### config.mk
export PLATFORM = asap7
export DESIGN_NAME = gtech_rr_arb4
export DESIGN_NICKNAME = d
export VERILOG_FILES = /design/src/rtl/gtech_rr_arb4.sv
export SDC_FILE = /design/constraint.sdc
export NUM_CORES = 1
export LEC_CHECK = 0
export BUFFER_PORTS_ARGS = -buffer_cell BUFx3_ASAP7_75t_R
export CAP_MARGIN = 20
export CELL_PAD_IN_SITES_DETAIL_PLACEMENT = 1
export CELL_PAD_IN_SITES_GLOBAL_PLACEMENT = 2
export CORE_MARGIN = 1.2
export CORE_UTILIZATION = 35
export CORNER = TC
export DETAILED_ROUTE_END_ITERATION = 12
export GPL_TIMING_DRIVEN = 0
export PLACE_DENSITY = 0.81
export SLEW_MARGIN = 30
export SYNTH_ARGS = -nofsm -noshare
export SYNTH_HDL_FRONTEND = slang
export SYNTH_SLANG_ARGS = --single-unit
### constraint.sdc
# times in ps, capacitances in fF
create_clock -name CP -period 395 [get_ports CP]
set_input_delay 19.75 -clock CP [delete_from_list [all_inputs] [get_ports CP]]
set_output_delay 19.75 -clock CP [all_outputs]
set_load 0.5 [all_outputs]
### src/rtl/gtech_rr_arb4.sv
// Four-requester round-robin arbiter with registered one-hot grant, optional hold
// timeout and a mandatory one-cycle dead gap between successive owners.
module gtech_rr_arb4 #(
   parameter int unsigned MAX_HOLD = 16
) (
   input  logic       CP,
   input  logic       CD,
   input  logic [3:0] REQ,
   output logic [3:0] GNT,
   output logic [1:0] GNT_ID,
   output logic       BUSY,
   output logic       ANY_REQ,
   output logic       TIMEOUT
);

   typedef enum logic [1:0] {ARB, OWN, GAP} state_t;

   localparam logic [7:0] HOLD_LIM = 8'(MAX_HOLD);
   localparam bit         HOLD_EN  = (MAX_HOLD != 0);

   state_t     r_state,   w_stateNext;
   logic [3:0] r_gnt,     w_gntNext;
   logic [1:0] r_gntId,   w_gntIdNext;
   logic [1:0] r_ptr,     w_ptrNext;
   logic [7:0] r_hcnt,    w_hcntNext;
   logic       r_busy,    w_busyNext;
   logic       r_timeout, w_timeoutNext;

   logic [1:0] w_winner;
   logic [1:0] w_idx;
   logic       w_found;

   assign ANY_REQ = |REQ;

   // Rotating priority scan: PTR first, then PTR+1.. wrapping modulo 4.
   always_comb begin
      w_winner = '0;
      w_found  = 1'b0;
      w_idx    = '0;
      for (int k = 0; k < 4; k++) begin
         w_idx = r_ptr + 2'(k);
         if (!w_found && REQ[w_idx]) begin
            w_winner = w_idx;
            w_found  = 1'b1;
         end
      end
   end

   always_comb begin
      w_stateNext   = r_state;
      w_gntNext     = r_gnt;
      w_gntIdNext   = r_gntId;
      w_ptrNext     = r_ptr;
      w_hcntNext    = r_hcnt;
      w_busyNext    = r_busy;
      w_timeoutNext = 1'b0;
      case (r_state)
         ARB, GAP: begin
            w_gntNext   = 4'b0000;
            w_busyNext  = 1'b0;
            w_stateNext = ARB;
            if (w_found) begin
               w_gntNext   = 4'b0001 << w_winner;
               w_gntIdNext = w_winner;
               w_busyNext  = 1'b1;
               w_hcntNext  = 8'd1;
               w_stateNext = OWN;
            end
         end
         OWN: begin
            if (!REQ[r_gntId]) begin
               w_gntNext   = 4'b0000;
               w_busyNext  = 1'b0;
               w_ptrNext   = r_gntId + 2'd1;
               w_stateNext = GAP;
            end else if (HOLD_EN && (r_hcnt == HOLD_LIM)) begin
               w_gntNext     = 4'b0000;
               w_busyNext    = 1'b0;
               w_timeoutNext = 1'b1;
               w_ptrNext     = r_gntId + 2'd1;
               w_stateNext   = GAP;
            end else if (r_hcnt != 8'hFF) begin
               w_hcntNext = r_hcnt + 8'd1;
            end
         end
         default: begin
            w_gntNext   = 4'b0000;
            w_busyNext  = 1'b0;
            w_stateNext = ARB;
         end
      endcase
   end

   always_ff @(posedge CP or negedge CD) begin
      if (!CD) begin
         r_state   <= ARB;
         r_gnt     <= '0;
         r_gntId   <= '0;
         r_ptr     <= '0;
         r_hcnt    <= '0;
         r_busy    <= 1'b0;
         r_timeout <= 1'b0;
      end else begin
         r_state   <= w_stateNext;
         r_gnt     <= w_gntNext;
         r_gntId   <= w_gntIdNext;
         r_ptr     <= w_ptrNext;
         r_hcnt    <= w_hcntNext;
         r_busy    <= w_busyNext;
         r_timeout <= w_timeoutNext;
      end
   end

   assign GNT     = r_gnt;
   assign GNT_ID  = r_gntId;
   assign BUSY    = r_busy;
   assign TIMEOUT = r_timeout;

endmodule

# Word-level counts from Yosys, hierarchy flattened
# Cells that the tools add are included.
# op_classes
addsub,5
muxes,40
order_cmp,5
eq_ne,10
reduce_logical,13
shift,1
# ops
cell,count
$mux W8,4
$mux W1,16
$mux W2,8
$pmux W8 S2,1
$lt A2 B3 Y1 const B,5
$mux W4,3
$bmux W1 S2,5
$add A8 B1 Y8 const B,1
$eq A8 B5 Y1 const B,1
$ne A2 B2 Y1 const B,4
$ne A8 B8 Y1 const B,1
$pmux W4 S2,1
$reduce_and A5 Y1,1
$add A2 B1 Y2 const B,2
$add A2 B2 Y2 const B,2
$pmux W2 S2,1
$reduce_and A2 Y1,2
$reduce_or A4 Y1,1
$shl A1 B2 Y4 const A,1
$logic_and A1 B1 Y1,3
$logic_not A1 Y1,3
$ne A3 B3 Y1 const B,1
$eq A2 B1 Y1 const B,1
$eq A2 B2 Y1 const B,1
other kinds (5),5
# totals
reg_bits,20

# Depth between registers and ports, before layout
# Gate-level depths: netlist of the first run.
# depth
ltp_word,15
ltp_mapped,6

# Least setup slack after synthesis of the first run
# Ideal clock, no wire load.
# synth_timing
path_kind,flip-flop to flip-flop
startpoint,register r_hcnt[1]
endpoint,register r_hcnt[4]
slack_ps,103.1
period_less_slack_ps,291.9
n_path_buf,1
arrival_ps,265.2
path_stages_with_launch,7
path_cell_list,DFFASRHQNx1 AND4x1 AND5x2 OR5x1 BUFx6f OR4x1 OAI21x1
# synth_between
elab_chain_cells,5
elab_cells_between_ends,10
cone_classes,add/sub (1); eq/ne (4); mux (4); reduce/logical (1)
# synth_lines
element,line,source
from (decl),25,"logic [7:0] r_hcnt, w_hcntNext;"
from (signal assigned),108,r_hcnt <= w_hcntNext;
$add A8 B1 Y8,83,w_hcntNext = r_hcnt + 8'd1;
$mux W8,82,end else if (r_hcnt != 8'hFF) begin
$mux W8,76,end else if (HOLD_EN && (r_hcnt == HOLD_LIM)) begin
$mux W8,71,if (!REQ[r_gntId]) begin
$pmux W8 S2,57,case (r_state)
# Parallel ways exist; a longest one is shown, timed or not. The select of a mux whose other input is x is not followed.
# A chain may end at the register's enable or synchronous reset.

# Final worst setup path of the first run
# layout_timing
startpoint,register r_hcnt[0]
endpoint,register r_hcnt[4]
# Same word-level chain as after synthesis.

==> results of run 1 <==
## metal layers
metal,GRT usage (%),vias up,wire (um)
M3,10.8,67,172
M4,1.24,12,20
M2,10.6,676,125
M1,-,448,-
M7,0,-,0
M6,0,0,0
M5,1.53,0,9
## report_power, final
group | internal [W] | switching, W | leakage (nW) | total (W)
sequential | 0.0000728 | 0.0000197 | 3.01 | 0.0000925
clock | 0.0000184 | 0.0000187 | 0.512 | 0.0000371
combinational | 0.0000655 | 0.0000699 | 9.11 | 0.000135
## stage by stage
step | util [%] | area, sq um | std cells | power (W) | setup slack (ps)
2_1_floorplan | - | 16.7 | 129 | 0.000197 | 103
3_3_place_gp | 44.5 | 19.3 | 191 | 0.000227 | 85.2
3_5_place_dp | 44.5 | 19.3 | 191 | 0.000230 | 83.4
4_1_cts | 45.8 | 19.9 | 197 | 0.000266 | 85.2
5_1_grt | 45.8 | 19.9 | 197 | 0.000278 | 76.8
6_report | 45.8 | 19.9 | 197 | 0.000265 | 84.6
## path summary, 6_finish.rpt
path,slack [ps],startpoint,endpoint,depth (start not counted)
max,85,r_hcnt[0],r_hcnt[4],6
min,7,CD,r_state[1],3
max reg2reg,85,r_hcnt[0],r_hcnt[4],6
min reg2reg,58,r_hcnt[7],r_hcnt[7],1
max in group asynchronous,363,CD,r_hcnt[3],3
min in group CP,19,REQ[3],GNT_ID[1],4
## layout make-up
type                       count  area share [%]
clock buffer                   4            2.13
tie                           19            4.18
sequential                    19            36.2
buffer                         2            1.10
timing repair buffer          16            6.89
multi-input combinational     69            37.8
tap                           48            7.04
inverter                      20            4.62
## state kept, by name (all words and copies together) (netlist names)
signal   flops
GNT          4
r_hcnt       8
r_state      2
r_ptr        2
TIMEOUT      1
GNT_ID       2
## timing repair
| action | CTS | global route |
|---|---|---|
| hold buffers | 2 | 0 |
| setup buffers | 0 | 0 |
| hold endpoints to repair | 19 | 0 |
## cell usage after synthesis (all sizes together), types with 2 or more instances
cell type | instances | share of area (%)
OA211 | 2 | 1.5
AO22 | 5 | 4.1
BUF | 2 | 1.4
OR3 | 4 | 2.2
AO32 | 3 | 2.2
OR5 | 2 | 1.5
AO221 | 2 | 1.8
NAND2 | 8 | 4.4
OA21 | 3 | 1.9
OR4 | 5 | 3.2
INV | 20 | 5.8
AND2 | 4 | 2.2
AND3 | 5 | 2.7
NOR2 | 6 | 3.7
OAI21 | 4 | 2.9
AOI22 | 2 | 1.8
AO21 | 7 | 3.8
DFFASRHQN | 19 | 45
## logic make-up after synthesis
logic type | count (synthesis) | synth area share, %
simple gates | 37 | 22.9
compound gates | 31 | 23.4
buf+inv | 22 | 7.15
flops | 19 | 45.3
xor+xnor | 1 | 1.01
other cells | 1 | 0.275
## worst min-delay path: cells and delay by family
kind	cells	cell delay, ps
buf+inv	3	73
==> flow_metrics.py, run 1 <==
metrics = {
    "sta": {
        "post-route-min-period_ps": 310,
        "setup_tns_ps": 0,
        "setup_viol": 0,
        "holdWs_ps": 7.12,
        "maxSlewViolCount": 0,
        "max_slew_margin_pct": 69.6,
        "max_slew.worst_pin.slew_ps": 97.4,
        "clock.fmax_ghz": 3.22,
        "hold_viol_final": 0,
        "finalClockSkew_ps": 3.96,
        "rsz0062_at_grt": "false",
        "min_period_over_period_pct": 78.6,
    },
    "route": {
        "drt_pass1_iterations": 2,
        "vias": 1203,
        "vias_per_cell": 6.11,
        "wl_um": 328,
        "wl_per_cell_um": 1.66,
        "final_antenna_net_count": 0,
        "route.detailed.drc": 0,
        "drt_iter0_drc": 40,
    },
    "clocking": {
        "clk_pin_slew_ps": 35,
        "clock_latency_ps": 47,
        "clock_sinks": 19,
        "numCtsBuffers": 3,
        "root_buffer": "BUFx2",
        "cts_tree": "built",
        "cts_max_level": 1,
        "clock_path_buffers": 2,
        "post_cts_resized": 0,
    },
    "cells_and_area": {
        "multi_input_area_sq_um": 7.52,
        "layout_common_cells": "DFFASRHQNx1, TIEHIx1, INVx1",
        "antenna_cells": 0,
        "fin_nets": 156,
        "drive_gt1_share_pct": 25.5,
        "fill_cells": 302,
        "seqCellArea_sq_um": 7.20,
        "area_growth_pct": 25.0,
    },
    "grt": {
        "overflow": 0,
        "grt_max_degree": 20,
        "track_usage_pct": 5.03,
        "grt_pass1_wl_um": 559,
        "grt_pass1_vias": 1184,
    },
    "critical_path": {
        "crit_fanout": 10,
        "critPathArrivalTime_ps": 342,
        "cp.required_ps": 427,
        "endpoint_kind": "register",
        "max_stage_delay_ps": 82,
        "slowest_stage": "DFFASRHQNx1",
        "path_class": "reg2reg",
        "worst-path-buf-inv": 1,
        "path_cells": "AND4x1 > AND5x2 > OR5x1 > BUFx6f > OR4x1 > OAI21x1",
        "critPathTopFamily": "simple AND/OR/NAND/NOR gates",
        "start_kind": "register",
    },
    "run_status": {
        "outcome": "completed",
    },
    "synth": {
        "synth_flop_cell": "DFFASRHQNx1",
        "synth_cell_type_count": 30,
        "syn_area_sq_um": 15.9,
        "synthArstFlopShare_pct": 100,
        "seq_area_frac_synth_pct": 45.3,
        "synth_seq_cells": 19,
        "ys_warn_count": 1,
        "syn_inst": 111,
        "avgSynthCellArea_sq_um": 0.143,
    },
    "floorplanning": {
        "initial_core_util_pct": 36.7,
        "fp-row-count": 24,
        "core_sq_um": 43.4,
        "dieArea_sq_um": 83.6,
        "die_h_um": 9.14,
        "ioPinCount": 15,
        "die_w_um": 9.14,
    },
    "hold_path": {
        "hold_path.class": "in2async",
    },
    "placement": {
        "dp.final_hpwl_um": 250,
        "gp_congestion": 0.476,
        "numPortBuffers": 14,
    },
    "power_and_ir_drop": {
        "power_density_mw_per_mm2": 13300,
        "power_leakage_nw": 12.6,
        "peakVddDrop_mv": 2.27,
    },
    "run": {
        "maxCapViolations": 0,
    },
}
No activity file was read; power rests on OpenSTA's default activity.
==> run 2: changes to the inputs <==
- ABC_AREA: unset -> 1
- PLACE_DENSITY: 0.81 -> 0.83
- clock period: 395 -> 265 ps (I/O delays scaled with it)
==> run 2 against run 1 <==
Net effect: the run now ends with hold timing, setup timing unresolved; register-to-register slack got worse by 110 ps; hold slack worse by 8.2 ps; first-iteration DRC count is 63% lower; total power grew to 2.7 times the previous value; cell area up 42%; cell count rose by 42%; area after synthesis increased by 37%; utilization is 1.8 points higher; setup slack got worse by 110 ps; largest power group unchanged.
==> flow_metrics.py, run 2 <==
metrics = {
    "critical_path": {
        "path_cells": "BUFx12 > INVx11 > NOR2x2 > NOR2x2 > NOR2x2 > NAND2x2 > NAND2x2 > OAI21x1 > BUFx6f > NAND2x2 > OAI21x1",
        "worst-path-buf-inv": 3,
        "max_stage_delay_ps": 71,
        "slowest_stage": "DFFASRHQNx1",
        "start_kind": "register",
        "critPathTopFamily": "simple AND/OR/NAND/NOR gates",
        "cp.required_ps": 293,
        "path_class": "reg2reg",
        "endpoint_kind": "register",
        "crit_fanout": 6,
        "critPathArrivalTime_ps": 317,
    },
    "route": {
        "drt_pass1_iterations": 2,
        "drt_iter0_drc": 15,
        "vias_per_cell": 5.32,
        "vias": 1485,
        "route.detailed.drc": 0,
        "wl_um": 405,
        "final_antenna_net_count": 0,
        "wl_per_cell_um": 1.45,
    },
    "hold_path": {
        "hold_path.class": "in2async",
    },
    "synth": {
        "synth_common_cells": "NAND2x1, INVx1, OAI21x1, NOR2x1, DFFASRHQNx1",
        "syn_inst": 169,
        "synth_seq_cells": 19,
        "synth_top_cell_by_area": "DFFASRHQNx1",
        "yosysTopAreaCellShare_pct": 32.9,
        "synth_cell_type_count": 24,
        "yosysMostFrequentCell": "NAND2x1",
        "synth.area.top_cells": "DFFASRHQNx1, OAI21x1, NAND2x1, NOR2x1, NAND2x2",
        "syn_area_sq_um": 21.9,
        "synthArstFlopShare_pct": 100,
        "synth_flop_cell": "DFFASRHQNx1",
        "avgSynthCellArea_sq_um": 0.129,
        "seq_area_frac_synth_pct": 32.9,
        "ys_warn_count": 1,
    },
    "cells_and_area": {
        "area_growth_pct": 28.8,
        "finalNonFillerCells": 279,
        "drive_gt1_share_pct": 36.3,
        "final_common_cell": "BUFx3",
        "fill_cells": 424,
        "antenna_cells": 0,
        "fin_nets": 230,
        "largest_register": "r_hcnt",
        "largest_reg_flops": 8,
        "layout_common_cells": "BUFx3, INVx1, OAI21x1",
    },
    "grt": {
        "grt_max_degree": 20,
        "overflow": 0,
        "grt_pass1_vias": 1550,
        "grt_pass1_wl_um": 700,
        "track_usage_pct": 4.90,
    },
    "placement": {
        "gp_congestion": 0.511,
        "dp.cells": 257,
        "numPortBuffers": 14,
        "dp.final_hpwl_um": 324,
    },
    "run": {
        "maxCapViolations": 0,
    },
    "sta": {
        "setup_tns_ps": -271,
        "post-route-min-period_ps": 289,
        "maxSlewViolCount": 0,
        "hold_viol_final": 2,
        "max_slew_margin_pct": 72.7,
        "finalClockSkew_ps": 4.52,
        "setup_ws_ps": -23.7,
        "holdWs_ps": -1.08,
        "rsz0062_at_grt": "true",
        "clock.fmax_ghz": 3.46,
        "min_period_over_period_pct": 109,
        "max_slew.worst_pin.slew_ps": 87.5,
        "setup_viol": 15,
    },
    "run_status": {
        "outcome": "finished with violations",
        "violations": "hold timing, setup timing",
    },
    "clocking": {
        "clock_path_buffers": 2,
        "root_buffer": "BUFx2",
        "clock_latency_ps": 47,
        "cts_tree": "built",
        "clk_pin_slew_ps": 36,
        "clock_sinks": 19,
        "numCtsBuffers": 3,
        "cts_max_level": 1,
    },
    "floorplanning": {
        "dieArea_sq_um": 106,
        "die_h_um": 10.3,
        "ioPinCount": 15,
        "initial_core_util_pct": 36.9,
        "die_w_um": 10.3,
        "core_sq_um": 59.2,
        "fp-row-count": 28,
    },
    "power_and_ir_drop": {
        "power_density_mw_per_mm2": 25500,
        "totalPowerFinal_w": 0.000717,
        "peakVddDrop_mv": 4.07,
        "power_leakage_nw": 20.5,
    },
}
==> run 2: cell types whose count changed after synthesis, sizes merged, moves of 3 or more <==
cell,delta
AO22,-5
AO32,-3
AOI21,+9
INV,+6
NAND2,+27
NOR2,+20
OAI21,+17
OR3,-3
OR4,-5
==> run 2: area by class of cell <==
type | instances | area, sq um | area share, %
multi-input combinational | 121 | 13.5 | 47.8
timing repair buffer | 32 | 2.90 | 10.3
clock buffer | 4 | 0.423 | 1.50
tap | 56 | 1.63 | 5.80
buffer | 2 | 0.379 | 1.35
sequential | 19 | 7.20 | 25.6
tie | 19 | 0.831 | 2.95
inverter | 26 | 1.33 | 4.71
==> run 2: routing by layer <==
layer | wire length (um) | GRT usage, %
M2 | 148 | 9.65
M3 | 231 | 11.3
M4 | 13 | 0.707
M5 | 10 | 1.77
M6 | 0 | 0
M7 | 0 | 0
==> run 2: final timing paths <==
kind | from | to | slack [ps] | cells past startpoint
min reg2reg | r_hcnt[4] | r_hcnt[4] | 61 | 1
min in group CP | REQ[1] | TIMEOUT | 17 | 4
max | r_ptr[0] | r_hcnt[3] | -24 | 11
max reg2reg | r_ptr[0] | r_hcnt[3] | -24 | 11
max in group asynchronous | CD | r_ptr[1] | 240 | 3
min | CD | r_hcnt[2] | -1 | 3
==> run 2: report_power, final <==
part | internal, W | switching, W
logic | 0.000222 | 0.000312
registers | 0.000103 | 0.0000256
clock network | 0.0000275 | 0.0000277
total | 0.000352 | 0.000365
==> run 2: worst min-delay path, stage by stage <==
cell	delay [ps]
BUFx2	13
BUFx3	14
BUFx2	43
==> run 2: cell families (layout without fill, tap and decap cells) <==
family	count (synthesis)	in the layout	share of synthesized area (%)
AND/OR/NAND/NOR	75	75	34.7
XOR/XNOR	4	4	2.93
flip-flops	19	19	32.9
other	1	19	0.200
AO/OA/AOI/OAI	42	42	21.5
buffers and inverters	28	64	7.67
==> run 2: stage by stage <==
stage          area, sq um  hold slack, ps  setup slack (ps)  util (%)
2_1_floorplan         22.8           -7.91             -10.0         -
3_3_place_gp          25.6            19.9             -35.6      43.3
3_5_place_dp          25.6            20.0             -37.8      43.3
4_1_cts               27.1           0.257             -25.4      45.9
5_1_grt               28.2           0.228             -35.4      47.6
6_report              28.2           -1.08             -23.7      47.6
==> run 2: repair_timing <==
action / in CTS / in global routing
gates resized for setup: 4 / 5
endpoints found under the hold margin: 19 / 0
gates cloned: 1 / 1
pin swaps: 2 / 4
hold buffers: 2 / 0
endpoints found under the setup margin: 18 / 17
setup buffers: 7 / 7
==> run 3: changes to the inputs <==
- PLACE_DENSITY: 0.83 -> 0.73
==> run 3 against run 2 <==
Net effect: the flow finishes with violations (setup timing); non-clock buffer count up 11; first-iteration DRC count is 40% lower; cell count rose by 3.9%; sequential power about the same; utilization grew 1.2 points; critical path type unchanged; die area is the same; fmax is 1.5% higher; sequential share of layout area shrank 0.61 points; clock power is 22% lower; hold slack improved by 15 ps.
==> flow_metrics.py, run 3 (synthesis gave the netlist of run 2 again) <==
metrics = {
    "run_status": {
        "outcome": "finished with violations",
        "violations": "setup timing",
    },
    "sta": {
        "setup_viol": 14,
        "post-route-min-period_ps": 284,
        "max_slew.worst_pin.slew_ps": 83.4,
        "max_slew_margin_pct": 73.9,
        "maxSlewViolCount": 0,
        "min_period_over_period_pct": 107,
        "finalClockSkew_ps": 4.65,
        "holdWs_ps": 14.3,
        "clock.fmax_ghz": 3.52,
        "rsz0062_at_grt": "true",
        "setup_ws_ps": -19.4,
        "hold_viol_final": 0,
    },
    "floorplanning": {
        "die_h_um": 10.3,
        "core_sq_um": 59.2,
        "ioPinCount": 15,
        "initial_core_util_pct": 36.9,
        "die_w_um": 10.3,
        "dieArea_sq_um": 106,
        "fp-row-count": 28,
    },
    "cells_and_area": {
        "finalNonFillerCells": 290,
        "layout_common_cells": "BUFx3, INVx1, NAND2x1, OAI21x1",
        "design_area_sq_um": 28.9,
        "drive_gt1_share_pct": 38.5,
        "fin_nets": 241,
        "antenna_cells": 0,
        "largest_reg_flops": 8,
        "largest_register": "r_hcnt",
        "final_common_cell": "BUFx3",
        "area_growth_pct": 31.9,
    },
    "critical_path": {
        "start_kind": "register",
        "path_class": "reg2reg",
        "endpoint_kind": "register",
        "crit_fanout": 8,
        "critPathArrivalTime_ps": 313,
        "cp.required_ps": 294,
    },
    "grt": {
        "grt_pass1_vias": 1564,
        "grt_max_degree": 20,
        "grtUsagem2_pct": 12.0,
        "overflow": 0,
        "busiest_layer": "M2",
        "grt_pass1_wl_um": 730,
        "track_usage_pct": 5.11,
        "m4_usage_pct": 1.53,
        "m3_usage_pct": 10.3,
    },
    "route": {
        "route.detailed.drc": 0,
        "vias_per_cell": 5.47,
        "final_antenna_net_count": 0,
        "drt_pass1_iterations": 3,
        "wl_um": 429,
        "wl_m2_um": 178,
        "vias": 1587,
        "drt_iter0_drc": 9,
        "wl_per_cell_um": 1.48,
        "m4_wirelength_um": 31,
        "wl_m3_um": 210,
    },
    "placement": {
        "pre_cts_ws_ps": -34.3,
        "dpl_cell_area_sq_um": 25.6,
        "dp.final_hpwl_um": 326,
        "numPortBuffers": 14,
        "gp_congestion": 0.575,
        "dp.cells": 257,
    },
    "hold_path": {
        "hold_path.class": "in2async",
    },
    "clocking": {
        "numCtsBuffers": 3,
        "clock_sinks": 19,
        "root_buffer": "BUFx2",
        "clock_path_buffers": 2,
        "cts_tree": "built",
        "cts_max_level": 1,
        "clk_pin_slew_ps": 36,
        "clock_latency_ps": 47,
    },
    "power_and_ir_drop": {
        "power_density_mw_per_mm2": 25300,
        "peakVddDrop_mv": 4.77,
        "totalPowerFinal_w": 0.000730,
        "power_leakage_nw": 21.6,
    },
    "run": {
        "maxCapViolations": 0,
    },
}
-- run 3: changes by cell type in the layout (fill, tap and decap cells not counted), sizes merged --
| cell | delta |
|---|---|
| BUF | +11 |
-- run 3: cell type report --
cell class                      count  area (sq um)
Buffer                              2         0.379
Clock buffer                        4         0.292
Fill cell                         428          30.3
Inverter                           26          1.33
Multi-Input combinational cell    121          13.4
Sequential cell                    19          7.20
Tap cell                           56          1.63
Tie cell                           19         0.831
Timing Repair Buffer               43          3.78
-- run 3: power breakdown --
part	internal [W]	switching (W)	leakage (nW)
logic	0.000241	0.000318	18.3
registers	0.000103	0.0000247	2.98
clock network	0.0000154	0.0000275	0.273
total	0.000359	0.000371	21.6
-- run 3: timing repair --
action / CTS / global route
pin swaps: 21 / 11
gates cloned: 1 / 0
hold buffers: 2 / 1
setup buffers: 16 / 9
gates resized for setup: 8 / 2
endpoints found under the setup margin: 18 / 17
hold endpoints to repair: 19 / 2
-- run 3: worst paths after layout --
| path | from | cells past startpoint | end | slack [ps] |
|---|---|---|---|---|
| hold / removal | CD | 4 | r_hcnt[3] | 14 |
| setup / recovery | r_ptr[0] | 11 | r_hcnt[5] | -19 |
| max in group asynchronous | CD | 4 | r_ptr[1] | 223 |
| setup reg to reg | r_ptr[0] | 11 | r_hcnt[5] | -19 |
| hold reg to reg | r_hcnt[1] | 1 | r_hcnt[1] | 63 |
| min in group CP | REQ[1] | 4 | TIMEOUT | 15 |
-- run 3: stage by stage --
step           util, %  setup TNS (ps)
2_1_floorplan        -           -62.7
3_3_place_gp      43.3            -314
3_5_place_dp      43.3            -344
4_1_cts           47.2            -210
5_1_grt           48.7            -369
6_report          48.7            -204
-- run 3: worst max-delay path, cell delays in order (launching register included) --
cell         delay [ps]
DFFASRHQNx1          66
BUFx12               36
INVx11               13
NOR2x2               14
NOR2x2               19
NOR2x2               15
NAND2x2              17
NAND2x2              17
OAI21x1              16
BUFx6f               28
NAND2x2              11
OAI21x1               8
-- run 3: per-layer routing --
layer	up-vias	share of wire, %
M7	-	0
M6	0	0
M5	0	2.1
M4	12	7.2
M3	60	49
M2	875	41
M1	640	-
